File: src/rtl/gate_tt_pkg.sv
// Shared types and constants for the gate truth-table sequencer.
package gate_tt_pkg;

    typedef enum logic [1:0] {
        IDLE   = 2'd0,
        SETTLE = 2'd1,
        SAMPLE = 2'd2
    } state_t;

    localparam int unsigned SETTLE_W = 4;

    function automatic int unsigned vec_count(input int unsigned n);
        return 32'd1 << n;
    endfunction

endpackage

File: src/rtl/gate_tt_settle_timer.sv
// Settle-time down-counter: loaded at the start of each vector, flags expiry at zero.
module gate_tt_settle_timer
    import gate_tt_pkg::*;
(
    input  logic                clk,
    input  logic                rst_n,
    input  logic                i_load,
    input  logic                i_en,
    input  logic [SETTLE_W-1:0] i_load_val,
    output logic                o_expired
);

    logic [SETTLE_W-1:0] r_count;

    always_ff @(posedge clk or negedge rst_n) begin
        if (!rst_n) begin
            r_count <= '0;
        end else if (i_load) begin
            r_count <= i_load_val;
        end else if (i_en && (r_count != '0)) begin
            r_count <= r_count - SETTLE_W'(1);
        end
    end

    always_comb begin
        o_expired = (r_count == '0);
    end

endmodule

File: src/rtl/gate_tt_sequencer.sv
// Walks every input vector through a gate cell, captures its truth table and compares to EXPECTED.
// Optional first-mismatch reporting (fail_valid/fail_idx) when GATE_TT_SEQ_FAIL_IDX_EN is defined.
module gate_tt_sequencer
    import gate_tt_pkg::*;
#(
    parameter int unsigned                    N_IN          = 2,
    parameter int unsigned                    SETTLE_CYCLES = 2,
    parameter logic [vec_count(N_IN)-1:0]     EXPECTED      = 4'b1000
)(
    input  logic                         clk,
    input  logic                         rst_n,
    input  logic                         start,
    input  logic                         abort,
    input  logic                         gate_q,
    output logic [N_IN-1:0]              gate_in,
    output logic                         busy,
    output logic                         done,
    output logic                         pass,
`ifdef GATE_TT_SEQ_FAIL_IDX_EN
    output logic                         fail_valid,
    output logic [N_IN-1:0]              fail_idx,
`endif
    output logic [vec_count(N_IN)-1:0]   observed
);

    localparam int unsigned          V         = vec_count(N_IN);
    localparam logic [N_IN-1:0]      LAST_IDX  = N_IN'(V - 1);
    localparam logic [SETTLE_W-1:0]  LOAD_VAL  = (SETTLE_CYCLES == 0) ? '0 : SETTLE_W'(SETTLE_CYCLES - 1);
    // With no settle time every vector goes straight to its sample cycle.
    localparam state_t               RUN_STATE = (SETTLE_CYCLES == 0) ? SAMPLE : SETTLE;

    state_t          r_state;
    state_t          w_state_nxt;
    logic [N_IN-1:0] r_idx;
    logic [V-1:0]    r_observed;
    logic [V-1:0]    w_obs_capt;
    logic            r_done;
    logic            r_pass;
    logic            w_accept;
    logic            w_sample;
    logic            w_last;
    logic            w_load;
    logic            w_settle_en;
    logic            w_expired;

    gate_tt_settle_timer u_settle_timer (
        .clk        (clk),
        .rst_n      (rst_n),
        .i_load     (w_load),
        .i_en       (w_settle_en),
        .i_load_val (LOAD_VAL),
        .o_expired  (w_expired)
    );

    always_ff @(posedge clk or negedge rst_n) begin
        if (!rst_n) begin
            r_state <= IDLE;
        end else begin
            r_state <= w_state_nxt;
        end
    end

    always_comb begin
        w_state_nxt = r_state;
        case (r_state)
            IDLE: begin
                if (start && !abort) begin
                    w_state_nxt = RUN_STATE;
                end
            end
            SETTLE: begin
                if (abort) begin
                    w_state_nxt = IDLE;
                end else if (w_expired) begin
                    w_state_nxt = SAMPLE;
                end
            end
            SAMPLE: begin
                if (abort || (r_idx == LAST_IDX)) begin
                    w_state_nxt = IDLE;
                end else begin
                    w_state_nxt = RUN_STATE;
                end
            end
            default: begin
                w_state_nxt = IDLE;
            end
        endcase
    end

    // Abort suppresses the sample strobe, so an aborted final vector neither captures nor completes.
    always_comb begin
        w_accept    = (r_state == IDLE) && start && !abort;
        w_sample    = (r_state == SAMPLE) && !abort;
        w_last      = w_sample && (r_idx == LAST_IDX);
        w_load      = w_accept || (w_sample && !w_last);
        w_settle_en = (r_state == SETTLE);
        busy        = (r_state != IDLE);
        gate_in     = busy ? r_idx : '0;
        done        = r_done;
        pass        = r_pass;
        observed    = r_observed;
        w_obs_capt         = r_observed;
        w_obs_capt[r_idx]  = gate_q;
    end

    always_ff @(posedge clk or negedge rst_n) begin
        if (!rst_n) begin
            r_idx      <= '0;
            r_observed <= '0;
            r_done     <= 1'b0;
            r_pass     <= 1'b0;
        end else begin
            r_done <= 1'b0;
            if (w_accept) begin
                r_idx      <= '0;
                r_observed <= '0;
                r_pass     <= 1'b0;
            end else if (busy && abort) begin
                r_pass <= 1'b0;
            end else if (w_sample) begin
                r_observed <= w_obs_capt;
                if (w_last) begin
                    r_idx  <= '0;
                    r_done <= 1'b1;
                    r_pass <= (w_obs_capt == EXPECTED);
                end else begin
                    r_idx <= r_idx + N_IN'(1);
                end
            end
        end
    end

`ifdef GATE_TT_SEQ_FAIL_IDX_EN
    logic            r_fail_valid;
    logic [N_IN-1:0] r_fail_idx;

    always_ff @(posedge clk or negedge rst_n) begin
        if (!rst_n) begin
            r_fail_valid <= 1'b0;
            r_fail_idx   <= '0;
        end else if (w_accept) begin
            r_fail_valid <= 1'b0;
            r_fail_idx   <= '0;
        end else if (w_sample && !r_fail_valid && (gate_q != EXPECTED[r_idx])) begin
            r_fail_valid <= 1'b1;
            r_fail_idx   <= r_idx;
        end
    end

    always_comb begin
        fail_valid = r_fail_valid;
        fail_idx   = r_fail_idx;
    end
`endif

endmodule

File: config.mk
export PLATFORM = asap7
export DESIGN_NAME = gate_tt_sequencer
export DESIGN_NICKNAME = d
export VERILOG_FILES = /design/src/rtl/gate_tt_pkg.sv /design/src/rtl/gate_tt_settle_timer.sv /design/src/rtl/gate_tt_sequencer.sv
export SDC_FILE = /design/constraint.sdc
export NUM_CORES = 1
export LEC_CHECK = 0
export BUFFER_PORTS_ARGS = -buffer_cell BUFx2_ASAP7_75t_R
export CAP_MARGIN = 5
export CORE_MARGIN = 1
export CORE_UTILIZATION = 25
export CORNER = TC
export DETAILED_ROUTE_END_ITERATION = 7
export PLACE_DENSITY = 0.53
export REMOVE_ABC_BUFFERS = 1
export SKIP_LAST_GASP = 1
export SLEW_MARGIN = 20
export SYNTH_ARGS = -nofsm -noshare
export SYNTH_HDL_FRONTEND = slang
export SYNTH_SLANG_ARGS = --single-unit
File: constraint.sdc
# times in ps, capacitances in fF
create_clock -name clk -period 283 [get_ports clk]
set_input_delay 0 -clock clk [delete_from_list [all_inputs] [get_ports clk]]
set_output_delay 0 -clock clk [all_outputs]
set_load 2 [all_outputs]
### Yosys cells after proc, flatten, opt, wreduce, memory -nomap -nowiden

Index checks and enable logic that the tools add are counted.

* word-level logic and storage cells: 67
* bits in registers: 14
* input bits: 5

* eq/ne operators: 7
* mux-type cells: 26
* magnitude comparators: 2
* add/subtract/negate cells: 2
* reductions and logical operators: 24

Operators with widths (count)
* $mux W4: 5
* $mux W2: 8
* $mux W1: 10
* $logic_and A1 B1 Y1: 9
* $pmux W2 S3: 1
* $reduce_and A2 Y1: 3
* $reduce_bool A2 Y1: 3
* $reduce_bool A3 Y1: 2
* $bwmux W4: 1
* $eq A2 B2 Y1 const B: 2
* $eq A4 B4 Y1 const B: 1
* $logic_not A4 Y1: 1
* $ne A2 B2 Y1 const B: 2
* $reduce_bool A4 Y1: 1
* $sub A4 B1 Y4 const B: 1
* $lt A2 B3 Y1 const B: 1
* $ne A3 B3 Y1 const B: 1
* $add A2 B1 Y2 const B: 1
* $demux W1 S2: 1
* $eq A2 B1 Y1 const B: 1
* $ge A2 B1 Y1 const B: 1
* $logic_not A1 Y1: 2
* $logic_not A2 Y1: 1
* $logic_or A1 B1 Y1: 2

### Logic depth before layout (Yosys ltp)

Gate-level depths: netlist (run 1).

* depth after elaboration: 10
* depth in mapped cells: 5
* gate-level depth less buffers: 4

### Modules after synthesis

A second synthesis (run 1) with hierarchy kept.

* cell total of the unflattened synthesis: 96
* area total of the unflattened synthesis: 12.670 um2

By module, submodules not included
* gate_tt_sequencer: times used 1, area an instance 8.938 um2, cells an instance 70
* gate_tt_settle_timer: times used 1, area an instance 3.732 um2, cells an instance 26

### Least setup slack after synthesis (run 1)

OpenSTA, ideal clock, no wires.

* path type: reg2reg
* start: register r_state[0]
* end: register r_pass, in the netlist pass
* path slack: 64.7 ps
* path buffers: 0
* cell stages (with the launch flop): 5
* data required time: 263.0 ps
* arrival: 198.3 ps
* cell sequence: DFFASRHQNx1 INVx2 OR5x1 NAND2x1 OA211x2

* word-level cells in the longest chain between the ends: 5
* elaborated cells on any way between the ends: 13
* those cells by class: eq/ne (1); mux (2); reduce/logical (10)

RTL lines
* from (decl): line gate_tt_sequencer.sv:32 `state_t r_state;`
* from (signal assigned): line gate_tt_sequencer.sv:59 `r_state <= w_state_nxt;`
* $eq A2 B2 Y1 or $logic_not A2 Y1 (tied branches): line gate_tt_sequencer.sv:94, gate_tt_sequencer.sv:93
* $logic_and A1 B1 Y1 (on tied branches): line gate_tt_sequencer.sv:94, gate_tt_sequencer.sv:93
* $logic_and A1 B1 Y1 (on tied branches): line gate_tt_sequencer.sv:95, gate_tt_sequencer.sv:93
* $reduce_bool A3 Y1 (no source line)
* $reduce_and A2 Y1 (no source line)
* to (signal assigned): line gate_tt_sequencer.sv:126 `r_pass <= (w_obs_capt == EXPECTED);`
* to (decl): line gate_tt_sequencer.sv:38 `logic r_pass;`

Parallel ways exist; a longest one is shown, timed or not.
A chain may end at the register's enable or synchronous reset.

### Worst setup path after layout (run 1)

* start: register r_idx[0]
* end: register r_pass, in the netlist pass

* word-level cells in the longest chain between the ends: 10
* elaborated cells on any way between the ends: 15
* those cells by class: order compare (2); eq/ne (2); mux (7); reduce/logical (4)

RTL lines
* from (decl): line gate_tt_sequencer.sv:34 `logic [N_IN-1:0] r_idx;`
* from (signal assigned): line gate_tt_sequencer.sv:128 `r_idx <= r_idx + N_IN'(1);`
* $lt A2 B3 Y1 (not written as such) or $ge A2 B1 Y1 (tied branches): line gate_tt_sequencer.sv:104 `w_obs_capt[r_idx] = gate_q;`
* $logic_and A1 B1 Y1 (not written as such): line gate_tt_sequencer.sv:104
* $mux W1 (not written as such): line gate_tt_sequencer.sv:104
* $demux W1 S2: line gate_tt_sequencer.sv:104
* $bwmux W4: line gate_tt_sequencer.sv:104
* $eq A4 B4 Y1: line gate_tt_sequencer.sv:126
* $mux W1: line gate_tt_sequencer.sv:123 `if (w_last) begin`
* $mux W1: line gate_tt_sequencer.sv:121 `end else if (w_sample) begin`
* $mux W1: line gate_tt_sequencer.sv:119 `end else if (busy && abort) begin`
* $mux W1: line gate_tt_sequencer.sv:115 `if (w_accept) begin`

Parallel ways exist; a longest one is shown, timed or not. The select of a mux whose other input is x is not followed.

==> run metrics, run 1 <==
status complete, no violations; slowest stage delay, CP 97 ps; commonest cells after routing, fill and taps aside BUFx2, INVx1, DFFASRHQNx1, TIEHIx1; Hold Vio Cnt, Final 0; RePlAce Congestion 0.483; M3 Wirelength 104 um; share of post-route cells with drive strength above 1 38.4%; Routed wire per std cell 1.33 um; CP Depth 4; CP max-delay cell DFFASRHQNx1; crit end category flip-flop; Skew-Pair Late Insertion Delay 43 ps; Final Max Slew Viols 0; post-DR vias/cell 5.21; final WL 235 um; net count reported at finish 131; Avg Inst Size Synth 0.137 sq um; r2r startpoint r_idx[0]; CP Buf/Inv Count 1; sequential share of the synthesized area 41.7%; Pre-antenna DRT Iters 2; die area 83.4 sq um; core area 49.7 sq um; ANT nets after route 0; TNS Setup 0 ps; crit path to pass; Synth Instances 93; Clock Tree Buf Depth 2; CP Class flip-flop to flip-flop; fin crit share 85.2%; port bufs 13; CTS tree built; clock skew 2.91 ps; number of global-route vias before repair 889; Crit path required time 312 ps; Reg clk slew, reported paths 27 ps; Final Setup Violations 0; IO Pins 14; post-CTS setup buffers 0; first-pass GRT wire length 395 um; synth unique cells 31; Hold Buf Count CTS 6; CTS Root Buffer Type BUFx2; worst-margin pin slew 90.6 ps; CP Cell Sequence INVx1 > AND4x1 > OA22x2 > OA211x2; Post-synth ARST share 100%; Final HPWL DP 181 um; Final Hold Slack 2.58 ps; detailed-route DRC error count 0; CP arrival 270 ps; Layout area overhead 26.3%; crit-path max FO 11; Die W 9.13 um; DRT iter0 DRCs 16; total grt overflow 0; via count 922; Tmin final 241 ps; Pleak 11.2 nW; Crit path max-delay family flip-flops; ys flop type DFFASRHQNx1; Die H 9.13 um; routed length on M4 18 um; R2R depth 4; Worst slew margin 71.7%; Sink Count 14; Starting Density 25.6%; commonest non-fill, non-tap cell in the layout BUFx2; DRT M2 WL 104 um; Max-Cap Viols 0; Synth Register Bits 14; RSZ-0062 raised after global routing no; CTS buffer count 3; largest net degree at the start of global routing 15; Cell Area, Synth 12.7 sq um; reg2reg setup slack 42 ps; Inserted Diodes 0; reg2reg end pass; HP Class input port to asynchronous set/reset pin; Yosys warnings 1; CP Launch Type flip-flop; highest routed metal layer M5; Peak VDD IR 1.80 mV; htree depth 1; worst setup path startpoint r_idx[0]; Total GRT Usage 3.74%; max frequency 4.15 GHz; Post-CTS Resized 0; Power Dens Cells 10000 mW/mm^2; std cell rows 26
## sequential cells by signal (all words and copies together) (netlist names)
name                    cells
pass                        1
r_state                     2
observed                    4
r_idx                       2
u_settle_timer.r_count      4
done                        1
## Yosys cell counts, types with 2 or more instances
master	instances	share of area [%]
OR4x1	3	2.4
XNOR2x2	2	2.5
OR2x2	3	2.1
OAI21x1	3	2.8
INVx1	15	5.2
AND4x1	4	3.2
DFFASRHQNx1	14	42
AND3x1	3	2.1
OA21x2	4	3.2
NAND2x1	4	2.8
NOR2x1	5	3.4
BUFx6f	3	3.4
OA211x2	2	1.8
AND2x2	6	4.1
OR3x1	6	4.1
## routing by layer
metal	track usage [%]	vias up
M1	-	361
M2	8.22	510
M3	6.81	41
M4	1.72	10
M5	1.60	0
M6	0	0
M7	0	-
## how the worst min path moves through the flow
stage / end / slack (ps) / cells past startpoint / from
floorplan: done / -21 / 0 / rst_n
global placement: done / 9 / 1 / rst_n
detailed placement: u_settle_timer.r_count[3] / 10 / 1 / rst_n
CTS: u_settle_timer.r_count[3] / 3 / 4 / rst_n
global route: u_settle_timer.r_count[3] / 6 / 4 / rst_n
finish: u_settle_timer.r_count[3] / 3 / 4 / rst_n
## tightest hold or removal path, cell delays in order
cell	delay, ps
BUFx2	13
BUFx2	15
BUFx2	16
BUFx2	37
## kinds of logic after synthesis
family | synth area share [%]
XOR/XNOR | 2.52
AO/OA/AOI/OAI | 15.6
buffers and inverters | 10.3
flip-flops | 41.7
other | 0.344
AND/OR/NAND/NOR | 29.5
## area by class of cell
cell class,count,area (sq um)
fillers,283,33.6
flip-flops and latches,14,5.31
tie cells,14,0.612
repair buffers,19,1.39
multi-input cells,57,6.05
well taps,52,1.52
inverters,17,0.787
clock buffers,4,0.394
## report_power, final
group | internal, W | total, W | leakage, nW | switching (W)
clock network | 0.0000227 | 0.0000422 | 0.443 | 0.0000195
logic | 0.0000316 | 0.0000602 | 8.71 | 0.0000286
registers | 0.0000469 | 0.0000585 | 2.06 | 0.0000115
## stage by stage
step	power, W	util (%)	instances	area (sq um)	worst slack, ps
finish	0.000161	32.3	177	16.1	41.8
CTS	0.000162	32.3	177	16.1	41.8
detailed placement	0.000119	30.7	167	15.2	43.3
global route	0.000168	32.3	177	16.1	33.9
floorplan	0.000108	-	102	12.8	61.2
global placement	0.000118	30.7	167	15.2	42.6
(Power assumes the default switching activity.)
==> run 2: changes to the inputs <==
--- a/config.mk
+++ b/config.mk
@@ -5,14 +5,13 @@
 export SDC_FILE = /design/constraint.sdc
 export NUM_CORES = 1
 export LEC_CHECK = 0
-export BUFFER_PORTS_ARGS = -buffer_cell BUFx2_ASAP7_75t_R
 export CAP_MARGIN = 5
 export CORE_MARGIN = 1
 export CORE_UTILIZATION = 25
 export CORNER = TC
 export DETAILED_ROUTE_END_ITERATION = 7
-export PLACE_DENSITY = 0.53
-export REMOVE_ABC_BUFFERS = 1
+export DONT_BUFFER_PORTS = 1
+export PLACE_DENSITY = 0.51
 export SKIP_LAST_GASP = 1
 export SLEW_MARGIN = 20
 export SYNTH_ARGS = -nofsm -noshare
==> run metrics, run 2 (synthesis gave the netlist of run 1 again) <==
CTS Root Buffer Type BUFx2; Sink Count 14 (unchanged); Post-CTS Resized 0 (unchanged); Die H 9.13 um (unchanged); Hold Buf Count CTS 11 (+5); crit end category flip-flop; worst-margin pin slew 91.8 ps (+1.16 ps); detailed-route DRC error count 0 (unchanged); GR Util M2 8.51% (+0.29 points); number of global-route vias before repair 850 (-4.4%); Final Setup Violations 0 (unchanged); largest net degree at the start of global routing 15 (unchanged); post-DR vias/cell 5.25 (+0.79%); Starting Density 25.6% (unchanged); Total GRT Usage 3.77% (+0.033 points); crit-path max FO 11 (unchanged); status complete, no violations; net count reported at finish 123 (-6.1%); Pwr Total 0.000145 W (-9.6%); Pleak 9.98 nW (-11%); RSZ-0062 raised after global routing no; pre-CTS WS 44.5 ps (+1.16 ps); M4 usage 2.06% (+0.34 points); M3 Track Usage GR 7.25% (+0.44 points); core area 49.7 sq um (unchanged); post-CTS setup buffers 0 (unchanged); CTS buffer count 3 (unchanged); RePlAce Congestion 0.486 (+0.56%); Max-Cap Viols 0 (unchanged); CP Launch Type flip-flop; Reg clk slew, reported paths 25 ps (about the same); reg2reg setup slack 40 ps (about the same); ANT nets after route 0 (unchanged); commonest cells after routing, fill and taps aside INVx1, BUFx2, DFFASRHQNx1, TIEHIx1; Hold Vio Cnt, Final 0 (unchanged); Peak VDD IR 1.58 mV (-12%); Core Util, Final 30.8% (-1.5 points); Tmin final 243 ps (+1.36 ps); commonest non-fill, non-tap cell in the layout INVx1; HP Class input port to flip-flop; htree depth 1 (unchanged); first-pass GRT wire length 400 um (+1.3%); CTS tree built; Clock Tree Buf Depth 2 (unchanged); Crit path max-delay family flip-flops; IO Pins 14 (unchanged); Layout area overhead 20.3%; Final HPWL DP 181 um (+0.11%); CP Cell Sequence INVx1 > AND4x1 > OA22x2 > OA211x2; reg2reg end pass; total grt overflow 0 (unchanged); Worst Hold End u_settle_timer.r_count[2]; CP max-delay cell DFFASRHQNx1; DRT iter0 DRCs 15 (-1); Post-DP Area 14.3 sq um (-6.2%); Pre-antenna DRT Iters 3 (+1); share of post-route cells with drive strength above 1 33.6% (-4.8 points); CP Class flip-flop to flip-flop; Final Max Slew Viols 0 (unchanged); Die W 9.13 um (unchanged); std cell rows 26 (unchanged); Skew-Pair Late Insertion Delay 42 ps (about the same); Hold Path Depth 3; port bufs 0 (-13); CP arrival 268 ps (-2 ps); Power Dens Cells 9510 mW/mm^2 (-5.1%); TNS Setup 0 ps (unchanged); Routed wire per std cell 1.46 um (+9.8%); Worst slew margin 71.3% (-0.36 points); CP Buf/Inv Count 1 (unchanged); via count 882 (-4.3%); fin crit share 85.7% (+0.48 points); Crit path required time 308 ps (-3 ps); Setup WS post-layout 40.4 ps (-1.36 ps); Inserted Diodes 0 (unchanged); final instance area 15.3 sq um (-4.7%); final WL 245 um (+4.3%); max frequency 4.12 GHz (-0.56%); die area 83.4 sq um (unchanged); slowest stage delay, CP 96 ps (about the same); grt peak-use layer M2; r2r startpoint r_idx[0]; R2R depth 4 (unchanged); worst hold start start; clock skew 3.07 ps (+0.155 ps)
-- run 2: changes by cell type in the layout (fill, tap and decap cells not counted), sizes merged --
cell and change:
BUF -9
-- run 2: how the worst max path moves through the flow --
stage / startpoint / slack, ps / cells past startpoint / end
final: r_idx[0] / 40 / 4 / pass
after global placement: r_idx[0] / 43 / 4 / pass
after detailed placement: r_idx[0] / 44 / 4 / pass
after global routing: r_state[0] / 34 / 5 / observed[3]
after floorplan: r_state[0] / 65 / 4 / pass
after CTS: r_idx[0] / 40 / 4 / pass
-- run 2: worst min-delay path: stages --
cell and delay (ps):
OA21x2 17, AND3x2 34, AOI21x1 11
-- run 2: power breakdown --
part / switching (W) / total [W] / internal [W] / leakage, nW
sequential: 0.0000113 / 0.0000583 / 0.0000469 / 2.06
clock: 0.0000183 / 0.0000293 / 0.0000110 / 0.205
combinational: 0.0000282 / 0.0000578 / 0.0000296 / 7.72
total: 0.0000578 / 0.000145 / 0.0000875 / 9.98
-- run 2: final cells by class --
cell class	count	area (sq um)
Sequential cell	14	5.31
Clock buffer	3	0.219
Tie cell	14	0.612
Timing Repair Buffer	11	0.802
Multi-Input combinational cell	57	6.05
Tap cell	52	1.52
Fill cell	268	34.4
Inverter	17	0.787
-- run 2: layer usage --
layer,share of wire [%],routed length [um]
M7,0,0
M6,0,0
M5,0.41,1
M4,8.6,21
M3,48,118
M2,42,104
-- run 2: through the flow --
stage | cells | hold slack, ps
after floorplan | 106 | -21.2
after global placement | 154 | -20.9
after detailed placement | 154 | -20.9
after CTS | 168 | 2.83
after global routing | 168 | 2.08
final | 168 | 4.62
==> run 3: changes to the inputs <==
==> constraint.sdc (replaced) <==
# times in ps, capacitances in fF
create_clock -name clk -period 283 [get_ports clk]
set_input_delay 56.6 -clock clk [delete_from_list [all_inputs] [get_ports clk]]
set_output_delay 56.6 -clock clk [all_outputs]
set_load 2 [all_outputs]
==> run metrics, run 3 (synthesis gave the netlist of run 1 again) <==
port bufs 0 (unchanged); r2r startpoint r_idx[0]; HP Class input port to asynchronous set/reset pin; crit-path max FO 11 (unchanged); Hold Buf Count CTS 1 (-10); Post-CTS Resized 0 (unchanged); IO Pins 14 (unchanged); crit path to gate_in[0]; crit end category primary output; combinational cell fraction of total power 38.6% (-1.1 points); CP arrival 213 ps (-55 ps); Layout area overhead 14.6%; fin crit share 95.2% (+9.5 points); Routed wire per std cell 1.48 um (+1.6%); total grt overflow 0 (unchanged); sequential share of power 40.8% (+0.7 points); commonest non-fill, non-tap cell in the layout INVx1; die area 83.4 sq um (unchanged); Final Non-Filler Cells 158 (-6.0%); commonest cells after routing, fill and taps aside INVx1, DFFASRHQNx1, TIEHIx1; std cell rows 26 (unchanged); worst setup path startpoint r_idx[0]; Inserted Diodes 0 (unchanged); post-CTS setup buffers 0 (unchanged); DRT iter0 DRCs 8 (-7); Sink Count 14 (unchanged); Reg area 5.31 sq um (unchanged); Psw 0.0000568 W (-1.8%); Power Dens Cells 9800 mW/mm^2 (+3.1%); max frequency 3.71 GHz (-10%); Crit path required time 226 ps (-82 ps); Pwr Total 0.000143 W (-1.8%); Total GRT Usage 3.58% (-0.19 points); area of the multi-input gates 6.05 sq um (unchanged); first-pass GRT wire length 377 um (-5.8%); grt peak-use layer M2; final WL 234 um (-4.5%); Pleak 9.24 nW (-7.5%); reg2reg end pass; worst-margin pin slew 89.8 ps (-1.93 ps); Final Max Slew Viols 0 (unchanged); CP Launch Type flip-flop; Final HPWL DP 181 um (unchanged); Skew-Pair Late Insertion Delay 42 ps (about the same); Fill cells 261 (-2.6%); Clock Tree Buf Depth 2 (unchanged); sw frac 39.8% (about the same); R2R depth 4 (unchanged); Clk pwr share 20.6% (+0.4 points); number of global-route vias before repair 782 (-8.0%); RSZ-0062 raised after global routing no; final instance area 14.6 sq um (-4.8%); Starting Density 25.6% (unchanged); Hold Vio Cnt, Final 0 (unchanged); Final Setup Violations 0 (unchanged); Die H 9.13 um (unchanged); Post-DP Area 14.3 sq um (unchanged); CTS tree built; ANT nets after route 0 (unchanged); detailed-route DRC error count 0 (unchanged); clock skew 3.17 ps (+0.0978 ps); GR Util M2 7.90% (-0.61 points); reg2reg setup slack 40 ps (about the same); RePlAce Congestion 0.486 (unchanged); Tmin final 270 ps (+27.0 ps); largest net degree at the start of global routing 15 (unchanged); Max-Cap Viols 0 (unchanged); CTS Root Buffer Type BUFx2; M4 usage 2.44% (+0.38 points); net count reported at finish 113 (-8.1%); Peak VDD IR 1.55 mV (-1.8%); via count 840 (-4.8%); Cells after DPL 154 (unchanged); htree depth 1 (unchanged); post-DR vias/cell 5.32 (+1.3%); TNS Setup 0 ps (unchanged); share of post-route cells with drive strength above 1 27.4% (-6.3 points); Internal Pwr Total 0.0000860 W (-1.8%); Core Util, Final 29.3% (-1.5 points); Die W 9.13 um (unchanged); core area 49.7 sq um (unchanged); CTS buffer count 3 (unchanged); Pre-antenna DRT Iters 3 (unchanged); Worst slew margin 71.9% (+0.60 points); Reg clk slew, reported paths 26 ps (about the same); M3 Track Usage GR 6.66% (-0.59 points); CP Class flip-flop to primary output; status complete, no violations
[run 3: final cells by class]
class,instances,area share [%]
Clock buffer,3,1.50
Inverter,17,5.41
Multi-Input combinational cell,57,41.5
Sequential cell,14,36.4
Tap cell,52,10.4
Tie cell,14,4.20
Timing Repair Buffer,1,0.501
[run 3: power groups by stage]
stage	clock network [W]	logic, W	registers, W
finish	0.0000295	0.0000551	0.0000582
global route	0.0000321	0.0000581	0.0000592
CTS	0.0000305	0.0000555	0.0000584
detailed placement	0	0.0000539	0.0000597
global placement	0	0.0000534	0.0000594
floorplan	0	0.0000577	0.0000548
[run 3: metrics by stage]
| step | hold WS, ps | setup slack, ps |
|---|---|---|
| finish | 13.4 | 13.5 |
| global route | 12.5 | 5.70 |
| CTS | 14.3 | 12.5 |
| detailed placement | 35.7 | 44.5 |
| global placement | 35.7 | 42.7 |
| floorplan | 35.4 | 64.7 |
[run 3: worst min path at each step]
stage / slack (ps) / endpoint / cells after the start / from
after floorplan: 35 / done / 0 / rst_n
after CTS: 14 / observed[2] / 1 / rst_n
after global placement: 36 / observed[2] / 0 / rst_n
after global routing: 13 / observed[3] / 1 / gate_q
after detailed placement: 36 / observed[2] / 0 / rst_n
final: 13 / observed[2] / 1 / rst_n
[run 3: critical path: stages, from the launching register on]
cell         delay (ps)
DFFASRHQNx1          96
INVx1                39
AND2x2               35
[run 3: layer usage]
| metal | up-vias | wire [um] |
|---|---|---|
| M7 | - | 0 |
| M6 | 0 | 0 |
| M5 | 0 | 2 |
| M4 | 5 | 23 |
| M3 | 44 | 108 |
| M2 | 467 | 99 |
| M1 | 324 | - |
